==> src/rtl/sfifo_1r1w_pkg.sv <==
// Shared definitions for the sfifo_1r1w FIFO: level width and flag threshold helpers.
package sfifo_1r1w_pkg;

    // Width of the level counter: must represent 0..2^aw inclusive.
    function automatic int level_width(input int aw);
        return aw + 1;
    endfunction

    // almost_full threshold; a margin covering the whole FIFO pins the flag high.
    function automatic int af_threshold(input int depth, input int margin);
        return (margin >= depth) ? 0 : depth - margin;
    endfunction

    // almost_empty threshold; clamped so it never exceeds the full level.
    function automatic int ae_threshold(input int depth, input int margin);
        return (margin >= depth) ? depth : margin;
    endfunction

endpackage

==> src/rtl/sfifo_1r1w_if.sv <==
// Valid/ready stream bundle. The source drives valid/data, the sink drives ready.
interface sfifo_1r1w_if #(
    parameter int DW = 32
);
    logic          valid;
    logic          ready;
    logic [DW-1:0] data;

    // Source side of the stream.
    modport master (
        output valid,
        output data,
        input  ready
    );

    // Sink side of the stream.
    modport slave (
        input  valid,
        input  data,
        output ready
    );
endinterface

==> src/rtl/sfifo_1r1w_ram.sv <==
// DEPTH x DW simple dual-port storage. The read port is asynchronous; the
// controller captures rdata into its output register, so RAM data never
// reaches the FIFO output port combinationally. The array has no reset.
module sfifo_ram #(
    parameter int DW = 32,
    parameter int AW = 2
) (
    input  logic          clk,
    input  logic          wen,
    input  logic [AW-1:0] wadr,
    input  logic [DW-1:0] wdata,
    input  logic [AW-1:0] radr,
    output logic [DW-1:0] rdata
);
    localparam int DEPTH = 1 << AW;

    logic [DW-1:0] mem [DEPTH];

    // Write port: one word per cycle when enabled.
    always_ff @(posedge clk) begin
        if (wen) begin
            mem[wadr] <= wdata;
        end
    end

    assign rdata = mem[radr];
endmodule

==> src/rtl/sfifo_1r1w.sv <==
// Single-clock first-word-fall-through FIFO. The head word lives in an output
// register; the RAM holds the words behind it. level counts both, so the RAM
// never holds more than DEPTH-1 words and write/read pointers never collide
// while the RAM is non-empty.
module sfifo_1r1w
    import sfifo_1r1w_pkg::*;
#(
    parameter int DW        = 32,
    parameter int AW        = 2,
    parameter int AF_MARGIN = 1,
    parameter int AE_MARGIN = 1
) (
    input  logic                       clk,
    input  logic                       rst_n,
    input  logic                       flush,
    sfifo_1r1w_if.slave                in_if,
    sfifo_1r1w_if.master               out_if,
    output logic [level_width(AW)-1:0] level,
    output logic                       almost_full,
    output logic                       almost_empty,
    output logic                       ovf_err
);
    localparam int             DEPTH   = 1 << AW;
    localparam int             LW      = level_width(AW);
    localparam logic [LW-1:0]  DEPTH_L = LW'(DEPTH);
    localparam logic [LW-1:0]  ONE_L   = LW'(1);
    localparam logic [LW-1:0]  AF_TH   = LW'(af_threshold(DEPTH, AF_MARGIN));
    localparam logic [LW-1:0]  AE_TH   = LW'(ae_threshold(DEPTH, AE_MARGIN));

    logic [AW-1:0] wr_ptr_reg, wr_ptr_next;
    logic [AW-1:0] rd_ptr_reg, rd_ptr_next;
    logic [LW-1:0] level_reg, level_next;
    logic [DW-1:0] head_reg, head_next;
    logic          ovf_reg, ovf_next;

    logic          in_ready;
    logic          out_valid;
    logic          push;
    logic          pop;
    logic          ram_wen;
    logic [DW-1:0] ram_rdata;

    // Handshake decode: in_ready looks only at registered level and flush,
    // so out_ready has no combinational path to in_ready.
    assign in_ready  = (level_reg < DEPTH_L) & ~flush;
    assign out_valid = (level_reg != '0);
    assign push      = in_if.valid & in_ready;
    assign pop       = out_valid & out_if.ready;

    assign in_if.ready  = in_ready;
    assign out_if.valid = out_valid;
    assign out_if.data  = head_reg;

    assign level        = level_reg;
    assign almost_full  = (level_reg >= AF_TH);
    assign almost_empty = (level_reg <= AE_TH);
    assign ovf_err      = ovf_reg;

    sfifo_ram #(
        .DW (DW),
        .AW (AW)
    ) u_ram (
        .clk   (clk),
        .wen   (ram_wen),
        .wadr  (wr_ptr_reg),
        .wdata (in_if.data),
        .radr  (rd_ptr_reg),
        .rdata (ram_rdata)
    );

    // Next-state: pointer/level bookkeeping, head refill and overflow flag.
    always_comb begin
        wr_ptr_next = wr_ptr_reg;
        rd_ptr_next = rd_ptr_reg;
        level_next  = level_reg;
        head_next   = head_reg;
        ovf_next    = ovf_reg;
        ram_wen     = 1'b0;

        if (flush) begin
            // Flush wins over any pop; push is already blocked by in_ready.
            wr_ptr_next = '0;
            rd_ptr_next = '0;
            level_next  = '0;
            head_next   = '0;
            ovf_next    = 1'b0;
        end else begin
            if (push && pop) begin
                if (level_reg == ONE_L) begin
                    // RAM is empty: the incoming word becomes the head directly.
                    head_next = in_if.data;
                end else begin
                    head_next   = ram_rdata;
                    rd_ptr_next = rd_ptr_reg + 1'b1;
                    ram_wen     = 1'b1;
                    wr_ptr_next = wr_ptr_reg + 1'b1;
                end
            end else if (push) begin
                if (level_reg == '0) begin
                    // Empty FIFO: bypass the RAM for one-cycle latency.
                    head_next = in_if.data;
                end else begin
                    ram_wen     = 1'b1;
                    wr_ptr_next = wr_ptr_reg + 1'b1;
                end
                level_next = level_reg + ONE_L;
            end else if (pop) begin
                if (level_reg > ONE_L) begin
                    // Refill the head from the oldest RAM word on the same edge.
                    head_next   = ram_rdata;
                    rd_ptr_next = rd_ptr_reg + 1'b1;
                end
                level_next = level_reg - ONE_L;
            end

            if (in_if.valid && !in_ready && (level_reg == DEPTH_L)) begin
                ovf_next = 1'b1;
            end
        end
    end

    // State registers with asynchronous active-low reset.
    always_ff @(posedge clk or negedge rst_n) begin
        if (!rst_n) begin
            wr_ptr_reg <= '0;
            rd_ptr_reg <= '0;
            level_reg  <= '0;
            head_reg   <= '0;
            ovf_reg    <= 1'b0;
        end else begin
            wr_ptr_reg <= wr_ptr_next;
            rd_ptr_reg <= rd_ptr_next;
            level_reg  <= level_next;
            head_reg   <= head_next;
            ovf_reg    <= ovf_next;
        end
    end
endmodule

==> src/flat_wrapper.sv <==
// flat-port wrapper written by rule: the top's interface ports become plain ports
module sfifo_1r1w_flat import sfifo_1r1w_pkg::*;
#(
    parameter int DW        = 32,
    parameter int AW        = 2,
    parameter int AF_MARGIN = 1,
    parameter int AE_MARGIN = 1
)
  (clk, rst_n, flush, level, almost_full, almost_empty, ovf_err, in_if_valid, in_if_data, in_if_ready, out_if_valid, out_if_data, out_if_ready);
  sfifo_1r1w_if #(.DW(DW)) in_if_i ();
  sfifo_1r1w_if #(.DW(DW)) out_if_i ();
  input  logic clk;
  input  logic rst_n;
  input  logic flush;
  output logic [level_width(AW)-1:0] level;
  output logic almost_full;
  output logic almost_empty;
  output logic ovf_err;
  input wire logic [$bits(in_if_i.valid)-1:0] in_if_valid;
  input wire logic [$bits(in_if_i.data)-1:0] in_if_data;
  output wire logic [$bits(in_if_i.ready)-1:0] in_if_ready;
  output wire logic [$bits(out_if_i.valid)-1:0] out_if_valid;
  output wire logic [$bits(out_if_i.data)-1:0] out_if_data;
  input wire logic [$bits(out_if_i.ready)-1:0] out_if_ready;
  assign in_if_i.valid = in_if_valid;
  assign in_if_i.data = in_if_data;
  assign in_if_ready = in_if_i.ready;
  assign out_if_valid = out_if_i.valid;
  assign out_if_data = out_if_i.data;
  assign out_if_i.ready = out_if_ready;
  sfifo_1r1w #(.DW(DW), .AW(AW), .AF_MARGIN(AF_MARGIN), .AE_MARGIN(AE_MARGIN)) u_core (.clk(clk), .rst_n(rst_n), .flush(flush), .in_if(in_if_i), .out_if(out_if_i), .level(level), .almost_full(almost_full), .almost_empty(almost_empty), .ovf_err(ovf_err));
endmodule
==> config.mk <==
export PLATFORM = ihp-sg13g2
export DESIGN_NAME = sfifo_1r1w_flat
export DESIGN_NICKNAME = d
export VERILOG_FILES = /design/src/rtl/sfifo_1r1w_pkg.sv /design/src/rtl/sfifo_1r1w_if.sv /design/src/rtl/sfifo_1r1w_ram.sv /design/src/rtl/sfifo_1r1w.sv /design/src/flat_wrapper.sv
export SDC_FILE = /design/constraint.sdc
export NUM_CORES = 1
export LEC_CHECK = 0
export ABC_AREA = 1
export BUFFER_PORTS_ARGS = -buffer_cell sg13g2_buf_2
export CAP_MARGIN = 20
export CORE_MARGIN = 20
export CORE_UTILIZATION = 50
export DETAILED_ROUTE_END_ITERATION = 8
export HOLD_SLACK_MARGIN = 0.12
export PLACE_DENSITY = 0.67
export SKIP_CTS_REPAIR_TIMING = 1
export SLEW_MARGIN = 30
export SYNTH_ARGS = -nofsm -noshare
export SYNTH_HDL_FRONTEND = slang
export SYNTH_HIERARCHICAL = 1
export SYNTH_SLANG_ARGS = --single-unit
==> constraint.sdc <==
create_clock -name clk -period 3.2 [get_ports clk]
set_input_delay 0.32 -clock clk [delete_from_list [all_inputs] [get_ports clk]]
set_output_delay 0.32 -clock clk [all_outputs]
set_load 0.005 [all_outputs]
# Word-level counts from Yosys, hierarchy flattened
# Memories as Yosys holds them, arrays and structs flattened.
# Index checks and enable logic that the tools add are counted.
word_totals:
  in_bits: 37
  ff_bits: 40
  wordCells: 73
  mem_bits_rw: 128
  memories: 1
op_classes:
  mux: 31
  bitwise_logic: 4
  addsub: 4
  magnitude_cmp: 4
  n_eq_ne: 7
  reduce_logical: 17
memory_table:
  columns: ["memory", "words", "word_bits", "rd", "rd_clocked_by_memory_dff", "write_ports", "line", "source"]
  rows:
  - ["u_core.u_ram.mem", 4, 32, 1, 0, 1, "sfifo_1r1w_ram.sv:17", "logic [DW-1:0] mem [DEPTH];"]
op_table:
  columns: ["op", "count"]
  rows:
  - ["two-way mux 32 bit", 7]
  - ["two-way mux 2 bit", 11]
  - ["nonzero test 3 bit", 5]
  - ["two-way mux 3 bit", 4]
  - ["two-way mux 1 bit", 9]
  - ["nonzero test 4 bit", 2]
  - ["inequality test 3 bit, second input constant", 2]
  - ["AND reduction 3 bit", 2]
  - ["adder 2 x 1 -> 2 bit, second input constant", 2]
  - ["inequality test 4 bit, second input constant", 1]
  - ["AND reduction 4 bit", 1]
  - ["adder 3 x 1 -> 3 bit, second input constant", 1]
  - ["AND 1 bit", 3]
  - ["== test 3 x 1 -> 1 bit, second input constant", 1]
  - ["== test 3 bit, second input constant", 1]
  - [">= comparator 3 x 2 -> 1 bit, second input constant", 1]
  - ["> comparator 3 x 1 -> 1 bit, second input constant", 1]
  - ["less-or-equal comparator 3 x 1 -> 1 bit, second input constant", 1]
  - ["logical AND 1 bit", 3]
  - ["zero test 3 bit", 1]
  - ["less-than comparator 3 bit, second input constant", 1]
  - ["inequality test 3 x 2 -> 1 bit, second input constant", 1]
  - ["subtractor 3 x 1 -> 3 bit, second input constant", 1]
  - ["inequality test 2 bit, second input constant", 1]
  - ["other kinds (4)", 4]

# Logic depth before layout (Yosys ltp)
# Gate-level depths: netlist of the first run.
logic_depth:
  ltp_word: 8
  ltp_mapped: 12

# Cells and area by module
# Netlist of the first run, hierarchy kept.
by_module_without_submodules:
  columns: ["module", "seq_area_each_um2", "cells_each", "n_inst", "area_each_um2"]
  rows:
  - ["sfifo_ram", 6270.6, 870, 1, 12757.0]
  - ["sfifo_1r1w", 1959.6, 383, 1, 5138.4]

# Worst setup path after synthesis of the first run
# Ideal clock, no wire load.
synth_path:
  path_type: "input-to-reg"
  startpoint: "input flush"
  endpoint: "memory u_core.u_ram.mem[3][10]"
  arrival_ns: 1.253
  slack_ns: 1.831
  cell_stages: 10
  setup_time_ns: 0.116
  path_cell_list: "buf_8 -> nor2_1 -> nand2_1 -> nor2_1 -> and2_1 -> nand2_2 -> nor2_2 -> buf_8 -> nand2_2 -> nand2_2"
synth_via:
  elab_chain_cells: 8
synth_lines:
  columns: ["item", "line", "source"]
  rows:
  - ["start: declaration", "flat_wrapper.sv:14", "input logic flush;"]
  - ["NOT 1 bit (*)", "sfifo_1r1w.sv:45", "assign in_ready = (level_reg < DEPTH_L) & ~flush;"]
  - ["AND 1 bit (*)", "sfifo_1r1w.sv:45", null]
  - ["via in_if_ready", "flat_wrapper.sv:21", "output wire logic [$bits(in_if_i.ready)-1:0] in_if_ready;"]
  - ["AND 1 bit (*)", "sfifo_1r1w.sv:47", "assign push = in_if.valid & in_ready;"]
  - ["two-way mux 1 bit / logical AND 1 bit (equally long branches)", "sfifo_1r1w.sv:98, sfifo_1r1w.sv:88", null]
  - ["two-way mux 1 bit (*)", "sfifo_1r1w.sv:88", "if (push && pop) begin"]
  - ["two-way mux 1 bit (*)", "sfifo_1r1w.sv:80", "if (flush) begin"]
  - ["via u_core.ram_wen", "sfifo_1r1w.sv:40", "logic ram_wen;"]
  - ["two-way mux 1 bit (*)", "sfifo_1r1w_ram.sv:21", "if (wen) begin"]
  - ["two-way mux 1 bit (not written as such) (*)", "sfifo_1r1w_ram.sv:22", "mem[wadr] <= wdata;"]
  - ["end: declaration", "sfifo_1r1w_ram.sv:17", null]
# Mark *: on every way through the listed nets, which the timed path passes. The rest lies on a longest branch.

# Final worst setup path of the first run
layout_path:
  startpoint: "input flush"
  endpoint: "memory u_core.u_ram.mem[3][21]"
layout_via:
  elab_chain_cells: 8
layout_lines:
  columns: ["item", "line"]
  rows:
  - ["NOT 1 bit", "sfifo_1r1w.sv:45"]
  - ["AND 1 bit", "sfifo_1r1w.sv:45"]
  - ["AND 1 bit", "sfifo_1r1w.sv:47"]
  - ["two-way mux 1 bit / logical AND 1 bit (equally long branches)", "sfifo_1r1w.sv:98, sfifo_1r1w.sv:88"]
  - ["two-way mux 1 bit", "sfifo_1r1w.sv:88"]
  - ["two-way mux 1 bit (*)", "sfifo_1r1w.sv:80"]
  - ["via u_core.ram_wen", "sfifo_1r1w.sv:40"]
  - ["two-way mux 1 bit (*)", "sfifo_1r1w_ram.sv:21"]
  - ["two-way mux 1 bit (not written as such) (*)", "sfifo_1r1w_ram.sv:22"]
# Marked as above.

==> results of run 1 <==
## final timing paths
| check | cells past startpoint | endpoint | slack [ps] |
|---|---|---|---|
| min in group asynchronous | 1 | u_core/level[1]$_DFFE_PN0P_ | 160 |
| max in group asynchronous | 3 | u_core/out_if.data[16]$_DFFE_PN0P_ | 2480 |
| max reg2reg | 10 | u_core/u_ram/mem[3][21]$_DFFE_PP_ | 1270 |
| max | 12 | u_core/u_ram/mem[3][21]$_DFFE_PP_ | 1090 |
| min | 3 | u_core/ovf_err$_DFFE_PN0P_ | 150 |
| min reg2reg | 2 | u_core/u_ram/mem[0][10]$_DFFE_PP_ | 290 |
## cell families (layout without fill, tap and decap cells)
kind of cell,after synthesis,in the layout,share of synthesized area [%]
flip-flops,168,168,46.0
XOR/XNOR,1,1,0.0811
AO/OA/AOI/OAI,7,7,0.355
AND/OR/NAND/NOR,954,954,45.3
other,1,128,0.0406
buffers and inverters,122,290,8.24
## metrics by stage
| stage | hold slack, ps | setup slack, ps | total power [W] |
|---|---|---|---|
| 2_1_floorplan | 266 | 1830 | 0.00546 |
| 5_1_grt | 128 | 960 | 0.00861 |
| 3_5_place_dp | 279 | 1120 | 0.00600 |
| 3_3_place_gp | 279 | 1200 | 0.00596 |
| 4_1_cts | 120 | 1280 | 0.00821 |
| 6_report | 150 | 1090 | 0.00816 |
## cell usage in the layout, fill, tap and decap left out, drive strengths merged, types with 2 or more instances in the layout
cell type | synthesis | routed
a21oi | 3 | 3
buf | 77 | 236
dfrbpq | 168 | 168
inv | 45 | 53
nand2 | 697 | 697
nand3 | 74 | 74
nand3b | 32 | 32
nand4 | 3 | 3
nor2 | 45 | 45
nor2b | 98 | 98
nor3 | 2 | 2
o21ai | 4 | 4
tiehi | 1 | 128
## worst min-delay path: cells and delay by family
family / cells / cell delay [ps]
compound gates: 1 / 50
simple gates: 1 / 50
buf+inv: 1 / 70
## metal layers
layer   part of all wire, %  up-vias
Metal5                0.061        -
Metal4                  1.4        2
Metal3                   46       89
Metal2                   52     3412
Metal1                    -     4415
## layout make-up
type | count | area share, %
multi-input cells | 962 | 39.6
flip-flops and latches | 168 | 39.8
inverters | 45 | 1.29
clock inverters | 8 | 0.211
tie cells | 128 | 4.49
repair buffers | 188 | 7.33
clock buffers | 49 | 7.28
## where the power goes
part	switching (W)	internal (W)
logic	0.00123	0.000864
registers	0.000228	0.00365
clock network	0.000703	0.00149
==> flow_summary_export.csv, run 1 <==
group,metric,value,unit
drt,dr.first_iter.drc_count,257,
global_routing,grt_usage,8.88,%
worst_setup_path,reg2reg_from,"u_core/level[2]$_DFFE_PN0P_",
drt,drc,0,
timing,max_freq,473,MHz
worst_setup_path,cpLargestDelayFamily,"simple AND/OR/NAND/NOR gates",
layout,finalInstanceArea,20700,sq um
global_routing,grtUsagemetal2,21.0,%
drt,num_vias,7918,
worst_setup_path,startpoint,"flush",
synthesis,synth_common_cells,"547 x nand2_1, 168 x dfrbpq_1, 150 x nand2_2",
layout,drive_gt1_share,20.3,%
clocking,cts_buffers,49,
synthesis,yosysWarnings,5,
drt,metal4_length,484,um
timing,slew_violations,0,
synthesis,synth_seq_area_share,46.0,%
timing,fin_crit_sh,66.0,%
floorplan,io_pins,77,
worst_setup_path,max_stage_delay,360,ps
placed_design,place.gp.congestion,0.519,
drt,viasPerCell,5.11,
placed_design,placed_cells,1490,
timing,finalClockSkew,4.54,ps
clocking,clk_pin_slew,30,ps
global_routing,grt_pass1_wl,54000,um
placed_design,dpl_cell_area,19100,sq um
layout,antennaDiodeCount,0,
floorplan,fp.dieW,229,um
placed_design,io_buffers,76,
global_routing,grt_pass1_vias,8281,
floorplan,coreArea,34900,sq um
outcome,violations,"fanout limit",
layout,final_nets,1579,
global_routing,overflow,0,
worst_setup_path,cp.required,3450,ps
run,maxCapViolCount,0,
timing,timing.setup.tns,0,ps
drt,metal2_length,17900,um
layout,largest_reg_flops,128,
synthesis,synth.top_cell.area_share,46.0,%
worst_setup_path,critPathMostFrequentCell,"nand2_2",
floorplan,die-area,52500,sq um
global_routing,use_metal3,15.1,%
timing,period_needed,2110,ps
synthesis,syn-instance-count,1253,
timing,drv_fanout,1,
worst_setup_path,path_class,"in -> reg",
drt,wl_per_cell,22.1,um
worst_setup_path,cpMaxStageDelayCell,"dlygate4sd3_1",
clocking,clock-root-buffer,"buf_8",
global_routing,grt_max_degree,17,
layout,stdcell_count,1548,
timing,relSlewSlack,80.8,%
synthesis,synth.avg_cell_area,14.3,sq um
drt,metal3_length,15700,um
clocking,cts_max_level,5,
placed_design,dp_hpwl,26600,um
synthesis,yosys_register_bits,168,
floorplan,nWellTaps,0,
timing,setup_viol,0,
global_routing,metal4_usage,0,%
clocking,clockBufferDepth,3,
pwr,p_leak,991,nW
worst_setup_path,arrival,2370,ps
min_path,hold_class,"in -> reg",
worst_setup_path,critPathMaxFanout,8,
synthesis,synth_most_common_cell,"nand2_1",
clocking,cts_tree,"built",
worst_setup_path,startpoint_type,"input pin",
clocking,clk_latency,370,ps
global_routing,busiest_layer,"Metal2",
synthesis,synth_area_leaders,"dfrbpq_1 46%, nand2_1 22%, nand2_2 9.1%",
layout,final-seq-area,8230,sq um
global_routing,antenna_found_initial,0,
synthesis,yosys.area.top_type,"dfrbpq_1",
pwr,p_per_area,395,nW/um^2
layout,synthToLayoutAreaGrowth,15.5,%
floorplan,initial_utilization,51.2,%
floorplan,rows,49,
worst_setup_path,end_kind,"flop",
clocking,clkSinkCount,168,
worst_setup_path,worstPathCellList,"dlygate4sd3_1, buf_2, nor2_1, nand2_1, nor2_1, and2_1, nand2_2, nor2_2, buf_1, buf_1, nand2_2, nand2_2",
floorplan,die_height,229,um
timing,hold_violations,0,
drt,first_pass_iters,5,
pwr,max-vdd-ir-drop,0.0139,V
layout,multi_input_comb_area,8180,sq um
layout,finish.utilization,59.2,%
timing,rsz0062_at_grt,"no",
synthesis,syn_area,17900,sq um
drt,ant_nets,0,
drt,drt-total-wl,34200,um
synthesis,synth_ff_type,"dfrbpq_1",
layout,n_fill_cell,1975,
min_path,min_from,"in_if_valid",
worst_setup_path,critPathBufInv,4,
synthesis,synthDistinctLibCells,28,
outcome,status,"finished, violations left",
timing,worst_pin_slew,481,ps
No activity file was read; power rests on OpenSTA's default activity.
==> run 2, diff against run 1 <==
PLACE_DENSITY = 0.69   (was 0.67)
clock period = 1.9 ns   (was 3.2 ns; I/O delays follow)
==> flow_summary_export.csv, run 2 (synthesis gave the netlist of run 1 again) <==
group,metric,value,unit
worst_setup_path,end_kind,"flop",
pwr,max-vdd-ir-drop,0.0328,V
layout,n_fill_cell,1915,
global_routing,grt_max_degree,17,
timing,worst_pin_slew,415,ps
timing,timing.setup.tns,0,ps
pwr,clock_power_share,26.6,%
timing,setup_viol,0,
global_routing,busiest_layer,"Metal2",
outcome,violations,"fanout limit",
pwr,p_leak,969,nW
drt,dr.first_iter.drc_count,302,
global_routing,grt_usage,8.99,%
global_routing,metal4_usage,0.0672,%
drt,drt-total-wl,35000,um
pwr,p_per_area,649,nW/um^2
clocking,cts_max_level,5,
min_path,min_delay_worst_endpoint,"u_core/level[1]$_DFFE_PN0P_",
pwr,p_int,0.0102,W
placed_design,dp_hpwl,26700,um
worst_setup_path,r2r_end,"u_core/u_ram/mem[0][30]$_DFFE_PP_",
floorplan,io_pins,77,
timing,relSlewSlack,83.4,%
layout,antennaDiodeCount,0,
global_routing,use_metal3,15.4,%
layout,largest_reg_flops,128,
layout,layout_commonest_cell,"nand2_1",
layout,final_cell_mix,"547 x nand2_1, 168 x dfrbpq_1, 150 x nand2_2",
global_routing,grt_pass1_vias,8533,
worst_setup_path,rr_worst_depth,8,
layout,finish.utilization,61.3,%
clocking,clk_latency,370,ps
worst_setup_path,path_class,"in -> reg",
pwr,p_sw_share,26.5,%
min_path,min_from,"in_if_valid",
worst_setup_path,cp.required,2150,ps
global_routing,grtUsagemetal2,21.1,%
pwr,power,0.0139,W
min_path,hold_class,"in -> reg",
timing,finalClockSkew,6.72,ps
timing,max_freq,582,MHz
drt,metal3_length,16400,um
clocking,clkSinkCount,168,
timing,slew_violations,0,
outcome,status,"finished, violations left",
drt,metal2_length,17700,um
pwr,combPwrFrac,26.2,%
clocking,clk_pin_slew,30,ps
run,maxCapViolCount,0,
global_routing,grt_pass1_wl,54800,um
worst_setup_path,startpoint_type,"input pin",
drt,wl_per_cell,22.1,um
floorplan,fp.dieW,229,um
floorplan,coreArea,34900,sq um
global_routing,overflow,0,
drt,drc,0,
global_routing,antenna_found_initial,0,
clocking,clockBufferDepth,3,
drt,first_pass_iters,4,
placed_design,place.gp.congestion,0.516,
floorplan,initial_utilization,51.2,%
placed_design,io_buffers,76,
worst_setup_path,ff2ff_setup_slack,220,ps
pwr,p_sw,0.00368,W
drt,metal4_length,873,um
worst_setup_path,arrival,1970,ps
timing,hold_violations,0,
timing,drv_fanout,1,
drt,ant_nets,0,
clocking,clock-root-buffer,"buf_8",
drt,viasPerCell,5.20,
floorplan,rows,49,
clocking,cts_tree,"built",
timing,rsz0062_at_grt,"no",
timing,period_needed,1720,ps
worst_setup_path,critPathMaxFanout,8,
layout,synthToLayoutAreaGrowth,19.6,%
pwr,p_seq_share,47.2,%
worst_setup_path,reg2reg_from,"u_core/level[2]$_DFFE_PN0P_",
drt,num_vias,8264,
floorplan,die-area,52500,sq um
floorplan,die_height,229,um
floorplan,nWellTaps,0,
layout,final_nets,1620,
timing,fin_crit_sh,90.5,%
clocking,cts_buffers,49,
layout,drive_gt1_share,21.3,%
min_path,min_delay_path_depth,5,
## run 2: changes by cell type in the layout (fill, tap and decap cells not counted)
cell,delta
buf_4,+8
buf_8,+3
buf_2,+12
buf_1,-16
dlygate4sd3_1,+34
## run 2: per-layer routing
layer	part of all wire, %	vias to the layer above
Metal3	47	143
Metal1	-	4486
Metal2	51	3633
Metal5	0.0029	-
Metal4	2.5	2
## run 2: stage by stage
stage	cells	cell area [sq um]	hold WS, ps	setup slack (ps)
final	1589	21400	172	181
after floorplan	1380	18800	266	661
after detailed placement	1497	19300	282	201
after global routing	1589	21400	149	53.8
after CTS	1554	20800	-14.0	240
after global placement	1497	19300	278	243
## run 2: area by class of cell
cell class	instances	area, sq um	area share, %
flip-flops and latches	168	8230	38.4
multi-input cells	962	8180	38.2
repair buffers	229	2250	10.5
clock buffers	49	1500	7.03
tie cells	128	929	4.34
inverters	45	267	1.25
clock inverters	8	43.5	0.203
## run 2: worst max-delay path by stage
stage                           startpoint                                 to  slack, ps
2_1_floorplan                        flush  u_core/u_ram/mem[3][10]$_DFFE_PP_        660
3_3_place_gp                         flush  u_core/u_ram/mem[0][26]$_DFFE_PP_        240
3_5_place_dp                         flush  u_core/u_ram/mem[0][27]$_DFFE_PP_        200
4_1_cts        u_core/level[2]$_DFFE_PN0P_  u_core/u_ram/mem[0][30]$_DFFE_PP_        240
5_1_grt        u_core/level[2]$_DFFE_PN0P_  u_core/u_ram/mem[0][27]$_DFFE_PP_         50
6_report                             flush  u_core/u_ram/mem[0][30]$_DFFE_PP_        180
## run 2: worst max-delay path, stage by stage
cell and delay, ps:
dlygate4sd3_1 360, buf_2 130, nor2_1 100, nand2_1 100, nor2_1 140, and2_1 210
nand3_1 390, buf_2 250, nand2_2 50, nand2_1 40
## run 2: power groups by stage
stage / logic, W / registers (W) / clock network (W)
final: 0.00363 / 0.00655 / 0.00370
after global routing: 0.00412 / 0.00662 / 0.00390
after CTS: 0.00361 / 0.00656 / 0.00373
after detailed placement: 0.00357 / 0.00659 / 0
after global placement: 0.00352 / 0.00657 / 0
after floorplan: 0.00272 / 0.00648 / 0
